===== config.mk =====
export PLATFORM = ihp-sg13g2
export DESIGN_NAME = rf_write_arbiter
export DESIGN_NICKNAME = d
export VERILOG_FILES = /design/src/rtl/rf_write_arbiter.sv
export SDC_FILE = /design/constraint.sdc
export NUM_CORES = 1
export LEC_CHECK = 0
export BUFFER_PORTS_ARGS = -buffer_cell sg13g2_buf_2
export CAP_MARGIN = 20
export CORE_AREA = 25 25 88 91
export CTS_CLUSTER_DIAMETER = 80
export CTS_CLUSTER_SIZE = 4
export DETAILED_ROUTE_END_ITERATION = 8
export DIE_AREA = 0 0 113 116
export PLACE_DENSITY = 0.84
export SLEW_MARGIN = 30
export SYNTH_ARGS = -nofsm -noshare
export SYNTH_HDL_FRONTEND = slang
export SYNTH_SLANG_ARGS = --single-unit
export TNS_END_PERCENT = 1

===== constraint.sdc =====
create_clock -name clk -period 1.4 [get_ports clk]
set_input_delay 0.07 -clock clk [delete_from_list [all_inputs] [get_ports clk]]
set_output_delay 0.07 -clock clk [all_outputs]
set_load 0.01 [all_outputs]

===== src/rtl/rf_write_arbiter.sv =====
// Round-robin arbiter for the register-file write port, with an r1..r7 clear sweep.
// Optional r0-drop counter output enabled by defining RF_ARB_DROP_CNT_EN.
module rf_write_arbiter #(
  parameter int unsigned WIDTH = 8,
  parameter int unsigned NREQ  = 3
) (
  input  logic                    clk,
  input  logic                    rst,
  input  logic [NREQ-1:0]         req_valid,
  input  logic [3*NREQ-1:0]       req_addr,
  input  logic [WIDTH*NREQ-1:0]   req_data,
  output logic [NREQ-1:0]         req_ready,
  input  logic                    clr_req,
  output logic                    clr_done,
  output logic                    busy,
  output logic                    we3,
  output logic [2:0]              wa3,
  output logic [WIDTH-1:0]        wd3
`ifdef RF_ARB_DROP_CNT_EN
  ,
  output logic [7:0]              drop_cnt
`endif
);

  localparam int unsigned PW = (NREQ > 2) ? 2 : 1;

  typedef enum logic {ARB, CLEAR} state_t;

  state_t           state_q, state_d;
  logic [PW-1:0]    ptr_q, ptr_d;
  logic [2:0]       idx_q, idx_d;
  logic             we3_q, we3_d;
  logic [2:0]       wa3_q, wa3_d;
  logic [WIDTH-1:0] wd3_q, wd3_d;

  logic [NREQ-1:0]  grant;
  logic             found;
  logic [2:0]       gnt_addr;
  logic [WIDTH-1:0] gnt_data;
  logic [PW-1:0]    gnt_idx;

  // Scan starts at ptr_q; the outer index sets priority, the inner finds the requester.
  always_comb begin
    grant    = '0;
    found    = 1'b0;
    gnt_addr = '0;
    gnt_data = '0;
    gnt_idx  = '0;
    for (int unsigned i = 0; i < NREQ; i++) begin
      for (int unsigned j = 0; j < NREQ; j++) begin
        if (!found && (j == (32'(ptr_q) + i) % NREQ) && req_valid[j]) begin
          found    = 1'b1;
          grant[j] = 1'b1;
          gnt_addr = req_addr[3*j +: 3];
          gnt_data = req_data[WIDTH*j +: WIDTH];
          gnt_idx  = PW'(j);
        end
      end
    end
  end

`ifdef RF_ARB_DROP_CNT_EN
  logic drop_inc;
`endif

  always_comb begin
    state_d   = state_q;
    ptr_d     = ptr_q;
    idx_d     = idx_q;
    we3_d     = 1'b0;
    wa3_d     = wa3_q;
    wd3_d     = wd3_q;
    req_ready = '0;
`ifdef RF_ARB_DROP_CNT_EN
    drop_inc  = 1'b0;
`endif
    case (state_q)
      ARB: begin
        if (clr_req) begin
          state_d = CLEAR;
          we3_d   = 1'b1;
          wa3_d   = idx_q;
          wd3_d   = '0;
          idx_d   = idx_q + 3'd1;
        end else if (found) begin
          req_ready = grant;
          ptr_d     = (gnt_idx == PW'(NREQ - 1)) ? '0 : gnt_idx + 1'b1;
          we3_d     = (gnt_addr != 3'd0);
          wa3_d     = gnt_addr;
          wd3_d     = gnt_data;
`ifdef RF_ARB_DROP_CNT_EN
          drop_inc  = (gnt_addr == 3'd0);
`endif
        end
      end
      CLEAR: begin
        // wa3_q holds the clear address currently presented to the register file.
        if (wa3_q == 3'd7) begin
          state_d = ARB;
          idx_d   = 3'd1;
        end else begin
          we3_d = 1'b1;
          wa3_d = idx_q;
          wd3_d = '0;
          idx_d = idx_q + 3'd1;
        end
      end
      default: state_d = ARB;
    endcase
    if (!rst) req_ready = '0;
  end

  always_ff @(posedge clk or negedge rst) begin
    if (!rst) begin
      state_q <= ARB;
      ptr_q   <= '0;
      idx_q   <= 3'd1;
      we3_q   <= 1'b0;
      wa3_q   <= '0;
      wd3_q   <= '0;
    end else begin
      state_q <= state_d;
      ptr_q   <= ptr_d;
      idx_q   <= idx_d;
      we3_q   <= we3_d;
      wa3_q   <= wa3_d;
      wd3_q   <= wd3_d;
    end
  end

  assign we3      = we3_q;
  assign wa3      = wa3_q;
  assign wd3      = wd3_q;
  assign busy     = (state_q == CLEAR);
  assign clr_done = busy && (wa3_q == 3'd7);

`ifdef RF_ARB_DROP_CNT_EN
  logic [7:0] drop_q;

  always_ff @(posedge clk or negedge rst) begin
    if (!rst) begin
      drop_q <= '0;
    end else if (drop_inc && (drop_q != 8'hFF)) begin
      drop_q <= drop_q + 8'd1;
    end
  end

  assign drop_cnt = drop_q;
`endif

endmodule

## Word level (Yosys, flattened, before mapping)

Index checks and enable logic that the tools add are counted.

- Input port bits: 39
- Flip-flop bits (word level): 18
- Output and inout bits: 17
- Logic and storage cells: 123

- Bitwise operators: 2
- Add/subtract/negate cells: 4
- Multiplexer cells: 65
- Reduce and logical (&&, ||, !) cells: 32
- Equality and inequality tests: 11
- Div/mod/pow operators: 3

Operator list:

| kind | count |
|---|---|
| $eq 1x32->1 const A | 3 |
| $eq 2x32->1 const A | 3 |
| $logic_not 32->1 | 3 |
| $mux 8 | 12 |
| $mod 32x2->32 const B | 2 |
| $mux 3 | 18 |
| $mod 2x2->32 const B | 1 |
| $mux 1 | 22 |
| $logic_and 1x1->1 | 18 |
| $mux 2 | 8 |
| $pmux 8 s2 | 1 |
| $pmux 3 s2 | 2 |
| $logic_not 1->1 | 8 |
| $ne 2x2->1 const B | 2 |
| $pmux 1 s2 | 2 |
| $add 2x1->3 const B | 1 |
| $add 2x2->3 const B | 1 |
| $add 3x1->3 const B | 1 |
| $eq 3x3->1 const B | 1 |
| $ne 3x3->1 const B | 1 |
| $reduce_and 3->1 | 1 |
| $reduce_bool 3->1 | 1 |
| $add 2x1->2 const B | 1 |
| $eq 2x2->1 const B | 1 |
| other kinds (2) | 3 |

## Depth between registers and ports, before layout

Gate-level depths: netlist of the first run.

- Depth after elaboration: 40
- Depth in mapped cells: 7
- Depth with buffers taken out: 6

## Worst setup path after synthesis of the first run

No wires, ideal clock.

- Path type: reg2reg
- From: register wa3_q[2], in the netlist wa3[2]
- To: register wd3_q[0], in the netlist wd3[0]
- Path buffers: 2
- Clock period less this slack: 1.010 ns
- Cell stages (with the launch flop): 7
- Arrival time: 0.881 ns
- Setup slack: 0.390 ns
- Setup time: 0.128 ns
- Required time: 1.272 ns
- Path through: dfrbpq_1 and4_1 buf_1 a21o_1 buf_1 nand2_1 o21ai_1

- Word-level cells in the longest chain between the ends: 3

Ends and longest elaborated chain:

| element | RTL line | RTL |
|---|---|---|
| from (decl) | 33 | `logic [2:0] wa3_q, wa3_d;` |
| from (signal assigned) | 126 | `wa3_q <= wa3_d;` |
| $eq 3x3->1 | 98 | `if (wa3_q == 3'd7) begin` |
| $ne 2x2->1 (no line) | -- |  |
| $reduce_and 2->1 (no line) | -- |  |
| to (signal assigned) | 127 | `wd3_q <= wd3_d;` |
| to (decl) | 34 | `logic [WIDTH-1:0] wd3_q, wd3_d;` |

Every way passes these cells.
A chain may end at the register's enable or synchronous reset.

## Final worst setup path of the first run

- From: register ptr_q[1]
- To: register wd3_q[6], in the netlist wd3[6]

- Word-level cells in the longest chain between the ends: 39
- Elaborated cells on any way between the ends: 62
- Those cells by class: 2 x add/sub; 3 x div; 7 x eq/ne; 21 x mux; 29 x reduce/logical

Ends and longest elaborated chain:

| element | RTL line | RTL |
|---|---|---|
| from (decl) | 30 | `logic [PW-1:0] ptr_q, ptr_d;` |
| from (signal assigned) | 123 | `ptr_q <= ptr_d;` |
| parallel branches: the longest is 39 deep, another holds $mod 32x2->32 | -- |  |

Several ways; the timed one is not identified. The select of a mux whose other input is x is not followed.

==> results.ini, run 1 <==
[worst_setup_path]
cp_data_arrival_time_ns = 1.31
crit_path_cell_trace = a21o_1 > a221oi_1 > buf_1 > buf_8 > a221oi_1 > o21ai_1
path_common_cell = a221oi_1
reg2reg_depth = 6
cp-end-kind = flip-flop
worst-path-max-fanout = 8
reg2reg_from = ptr_q[1]$_DFFE_PN0P_
cp-start-kind = flip-flop
reg2reg_setup_slack_ns = 0.14
critPathSlowestCell = dfrbpq_1
worstSetupPathType = flip-flop to flip-flop
cp.required_ns = 1.45
critical-path-max-stage-delay_ns = 0.24
reg2reg_to = wd3[6]$_DFFE_PN0P_
cp.depth = 6
path_delay_family = compound AO/OA/AOI/OAI gates
cp_num_buf_inv = 2

[logic_synthesis]
yosys-top-cells-count = dfrbpq_1, o21ai_1, nand2_1
synthCells = 115
synth_seq_cells = 18
ys_types = 22
synth.most_common_cell = dfrbpq_1
synthesis.area_um2 = 1810
netlist.area_leader.share = 0.488
synth_ff_type = dfrbpq_1
ys_seq_area_frac = 0.488
yosys_warnings = 1
syn_avg_cell_area_um2 = 15.7
synth_fp_nets = 154
synth_area_leaders = dfrbpq_1, a221oi_1, o21ai_1
yosys.area.top_type = dfrbpq_1

[clock_tree]
tritoncts = done
clock_latency_ns = 0.20
cts_buffer_depth = 2
numCtsBuffers = 5
clockRootBuffer = buf_2
htree_levels = 2
clkSlewWorstSetupHoldPaths_ns = 0.07
clock-sinks = 18

[timing]
fmax_mhz = 795
rsz0062_at_grt = no
fin_crit_sh = 0.899
finalSetupViolCount = 0
fanout_violations = 0
fin_skew_ns = 0.0125
fin_crit_ns = 1.26
hold_viol_final = 0
tightest_slew_ns = 0.261
tns_ns = 0
relSlewSlack = 0.896
report.final.slew_viol_count = 0

[floorplan]
start_util = 0.450
core_um2 = 4010
row_count = 17
die_h_um = 116
dieArea_um2 = 13100
io_pins = 56
taps = 0
fp.dieW_um = 113

[global_route]
first_global_vias = 1054
grt_pass1_wl_um = 7910
grt_max_degree = 9
antenna_found_initial = 0
grt_overflow_total = 0
grt_use_total = 0.0571

[place]
gp_congestion = 0.538
post-dp-hpwl_um = 4470
numPortBuffers = 55

[detailed_routing]
first_pass_iters = 4
wl_per_cell_um = 29.2
ant_nets = 0
drtIter0Drc = 67
vias_per_cell = 5.87
finalWirelength_um = 5320
drc_errors = 0
vias = 1068

[power_and_ir_drop]
switching_share = 0.280
powerDensity_nw_per_um2 = 732
total_power_uw = 1760
netSwitchingPower_uw = 495
clkPwrFrac = 0.111
seqPwrFrac = 0.566
irDropWorstVdd_mv = 6.66
p_int_uw = 1270
combPwrFrac = 0.323
p_leak_uw = 0.112

[finish]
diodes = 0
syn_to_final_growth_pct = 33.5
drive_gt1_frac = 0.346
final_net_count = 221

[hold_path]
min_path_type = input port to asynchronous set/reset pin

[run]
max_cap_violations = 0

[outcome]
status = complete, no violations

==> logic make-up after synthesis <==
kind of cell,count (synthesis),synth area share
XOR/XNOR,2,0.0161
AND/OR/NAND/NOR,47,0.218
flip-flops,18,0.488
buffers and inverters,11,0.0442
multiplexers,1,0.0101
AO/OA/AOI/OAI,36,0.223
==> sequential cells by signal (all words and copies together) (netlist names) <==
register / count
busy: 1
idx_q: 3
ptr_q: 2
wa3: 3
wd3: 8
we3: 1
==> how the worst max path moves through the flow <==
stage	start	to	slack (ns)
after floorplan	wa3[2]$_DFFE_PN0P_	wd3[0]$_DFFE_PN0P_	0.39
after detailed placement	ptr_q[1]$_DFFE_PN0P_	wd3[6]$_DFFE_PN0P_	0.13
after CTS	ptr_q[1]$_DFFE_PN0P_	wd3[6]$_DFFE_PN0P_	0.09
final	ptr_q[1]$_DFFE_PN0P_	wd3[6]$_DFFE_PN0P_	0.14
after global routing	ptr_q[1]$_DFFE_PN0P_	wd3[2]$_DFFE_PN0P_	0.04
after global placement	ptr_q[1]$_DFFE_PN0P_	wd3[2]$_DFFE_PN0P_	0.23
==> layer usage <==
metal	GRT usage	routed length, um	vias to the layer above
Metal1	-	-	556
Metal2	0.165	3300	482
Metal4	0	145	0
Metal3	0.0733	1880	30
Metal5	0	0	-
==> cell type report <==
class / count / area, um2
Timing Repair Buffer: 67 / 606
Clock buffer: 5 / 45.4
Sequential cell: 18 / 882
Inverter: 4 / 21.8
Fill cell: 228 / 1600
Multi-Input combinational cell: 86 / 844
Clock inverter: 2 / 10.9
==> power by group through the flow <==
stage | combinational [uW] | sequential [uW] | clock (uW)
floorplan | 328 | 1010 | 0
global placement | 536 | 1000 | 0
detailed placement | 559 | 1010 | 0
CTS | 562 | 999 | 197
global route | 637 | 1020 | 219
finish | 570 | 999 | 195
==> metrics by stage <==
step | setup slack (ns) | std cells | hold slack (ns) | utilization | instance area, um2
final | 0.142 | 182 | 0.0875 | 0.601 | 2410
after global routing | 0.0403 | 182 | 0.0704 | 0.601 | 2410
after CTS | 0.0921 | 180 | 0.0861 | 0.596 | 2390
after detailed placement | 0.127 | 173 | 0.277 | 0.582 | 2340
after global placement | 0.228 | 173 | 0.273 | 0.582 | 2340
after floorplan | 0.390 | 115 | 0.167 | - | 1810
==> layout by cell type (no fill, tap or decap) <==
cell type,count
a21o_1,4
a21oi_1,4
a221oi_1,11
a22oi_1,1
and2_1,11
and3_1,1
and4_1,1
buf_1,9
buf_2,62
buf_8,1
dfrbpq_1,18
inv_1,6
mux2_1,1
nand2_1,15
nand2b_1,1
nand4_1,1
nor2_1,9
nor2b_1,4
nor3_1,3
o21ai_1,16
or2_1,1
xnor2_1,1
xor2_1,1
==> what timing repair did <==
action,CTS,global route
setup buffers,0,2
hold endpoints to repair,0,0
setup endpoints to repair,0,4
gates resized for setup,0,1
hold buffers,0,0
No activity file was read; power rests on OpenSTA's default activity.
==> run 2: changes to the inputs <==
- CORE_AREA: 25 25 88 91 -> not set
- CORE_MARGIN: not set -> 25
- CORE_UTILIZATION: not set -> 42
- DIE_AREA: 0 0 113 116 -> not set
- PLACE_DENSITY: 0.84 -> 0.81
- SKIP_LAST_GASP: not set -> 1
- clock period: 1.4 -> 1.1 ns (I/O delays scaled with it)
==> run 2 against run 1 <==
  * The run now ends with setup timing unresolved
  * Power grew 28%
  * Clock skew shrank 0.0053 ns
  * Global-route usage shrank 0.32 points
  * Final area grew 1.1%
  * Utilization grew 2.1 points
  * Wire length shrank 3.2%
  * Fmax grew 13%
  * Non-clock buffer count grew 3
  * Critical path depth is the same
  * Register-to-register slack lost 0.15 ns
  * Sequential power grew 28%
==> results.ini, run 2 (same netlist as run 1, synthesis figures left out) <==
[timing]
tightest_slew_ns = 0.237
fanout_violations = 0
rsz0062_at_grt = yes
hold_viol_final = 0
finalSetupViolCount = 4
fin_skew_ns = 0.00724
report.final.slew_viol_count = 0
fin_crit_ns = 1.11
relSlewSlack = 0.905
fin_crit_sh = 1.01
postLayoutSetupSlackWorst_ns = -0.0100
fmax_mhz = 901

[floorplan]
taps = 0
core_um2 = 3920
die_h_um = 116
start_util = 0.461
fp.dieW_um = 116
row_count = 16
dieArea_um2 = 13400
io_pins = 56

[clock_tree]
clockRootBuffer = buf_2
htree_levels = 2
numCtsBuffers = 5
clock_latency_ns = 0.20
clkSlewWorstSetupHoldPaths_ns = 0.06
clock-sinks = 18
tritoncts = done
cts_hold_buf = 0
cts_buffer_depth = 2

[finish]
final_cell_mix = buf_2, o21ai_1, dfrbpq_1, nand2_1
diodes = 0
fill_cells = 216
syn_to_final_growth_pct = 35.0
drive_gt1_frac = 0.378
stdcell_count = 185
final_net_count = 224
largest_reg_flops = 8
final_common_cell = buf_2

[worst_setup_path]
reg2reg_from = ptr_q[1]$_DFFE_PN0P_
cp_data_arrival_time_ns = 1.18
cp-end-kind = flip-flop
worstSetupPathType = flip-flop to flip-flop
reg2reg_depth = 6
cp.required_ns = 1.17
worst-path-max-fanout = 7
reg2reg_to = wd3[1]$_DFFE_PN0P_
crit_path_cell_trace = a21o_1 > a221oi_1 > buf_2 > buf_2 > a221oi_1 > o21ai_1
critical-path-max-stage-delay_ns = 0.22
cp-start-kind = flip-flop
reg2reg_setup_slack_ns = -0.01
critPathSlowestCell = dfrbpq_2

[global_route]
grt_use_total = 0.0540
grt_overflow_total = 0
grt_max_degree = 9
grt_pass1_wl_um = 7760
first_global_vias = 1103
antenna_found_initial = 0

[outcome]
status = complete, but fails checks
violations = setup timing

[power_and_ir_drop]
p_leak_uw = 0.106
irDropWorstVdd_mv = 3.71
total_power_uw = 2270
powerDensity_nw_per_um2 = 930

[place]
gp_congestion = 0.587
post-dp-hpwl_um = 4330
numPortBuffers = 55
placed_cells = 177

[detailed_routing]
wl_metal4_um = 104
ant_nets = 0
wl_per_cell_um = 27.8
vias = 1074
wirelength_metal2_um = 2960
finalWirelength_um = 5150
vias_per_cell = 5.81
drc_errors = 0
wl_metal3_um = 2080
first_pass_iters = 4
drtIter0Drc = 94

[run]
max_cap_violations = 0

[hold_path]
min_path_type = input port to asynchronous set/reset pin

[run 2: changes by cell type in the layout (fill, tap and decap cells not counted)]
cell / before / now
dfrbpq_2: 0 / 2
buf_1: 9 / 8
buf_8: 1 / 0
nor2b_2: 0 / 1
nor2b_1: 4 / 3
buf_2: 62 / 66
dfrbpq_1: 18 / 16
buf_4: 0 / 1
[run 2: through the flow]
step | hold slack [ns] | instance area [um2] | utilization | TNS [ns] | setup WS (ns)
final | 0.0660 | 2440 | 0.622 | -0.0171 | -0.0100
after global routing | 0.0446 | 2440 | 0.622 | -0.738 | -0.0847
after CTS | 0.0639 | 2420 | 0.617 | -0.0296 | -0.00877
after detailed placement | 0.273 | 2350 | 0.600 | -0.170 | -0.0386
after global placement | 0.270 | 2350 | 0.600 | 0 | 0.0318
after floorplan | 0.152 | 1810 | - | 0 | 0.0903
[run 2: worst max path at each step]
stage                                     from  slack (ns)                  to  cells past startpoint
after global routing      ptr_q[1]$_DFFE_PN0P_       -0.08        req_ready[0]                      5
after global placement    ptr_q[1]$_DFFE_PN0P_        0.03  wd3[4]$_DFFE_PN0P_                      6
after floorplan             wa3[2]$_DFFE_PN0P_        0.09  wd3[0]$_DFFE_PN0P_                      6
final                     ptr_q[1]$_DFFE_PN0P_       -0.01  wd3[1]$_DFFE_PN0P_                      6
after detailed placement  ptr_q[1]$_DFFE_PN0P_       -0.04  wd3[0]$_DFFE_PN0P_                      6
after CTS                 ptr_q[1]$_DFFE_PN0P_      -0.009        req_ready[1]                      5
[run 2: cell type report]
class | instances | area, um2 | share of cell area
flip-flops and latches | 18 | 885 | 0.363
clock buffers | 5 | 45.4 | 0.0186
multi-input cells | 86 | 847 | 0.348
repair buffers | 70 | 626 | 0.257
inverters | 4 | 21.8 | 0.00894
clock inverters | 2 | 10.9 | 0.00447
[run 2: timing repair]
| action | 4_1_cts | 5_1_grt |
|---|---|---|
| pin swaps | 1 | 2 |
| setup buffers | 0 | 1 |
| gates resized for setup | 4 | 4 |
| gates cloned | 0 | 0 |
| endpoints found under the setup margin | 12 | 16 |
[run 2: metal layers]
layer / GRT usage / part of all wire
Metal3: 0.0757 / 0.40
Metal5: 0 / 0
Metal2: 0.147 / 0.57
Metal4: 0.00203 / 0.020
[run 2: critical path: cells and delay by family (launching register included)]
family,cells,cell delay [ns]
AOI/OAI and AO/OA,4,0.47
buffers and inverters,2,0.28
DFF,1,0.22
[run 2: power by group]
part,switching [uW],internal (uW)
logic,376,360
clock network,156,95.9
registers,100,1180
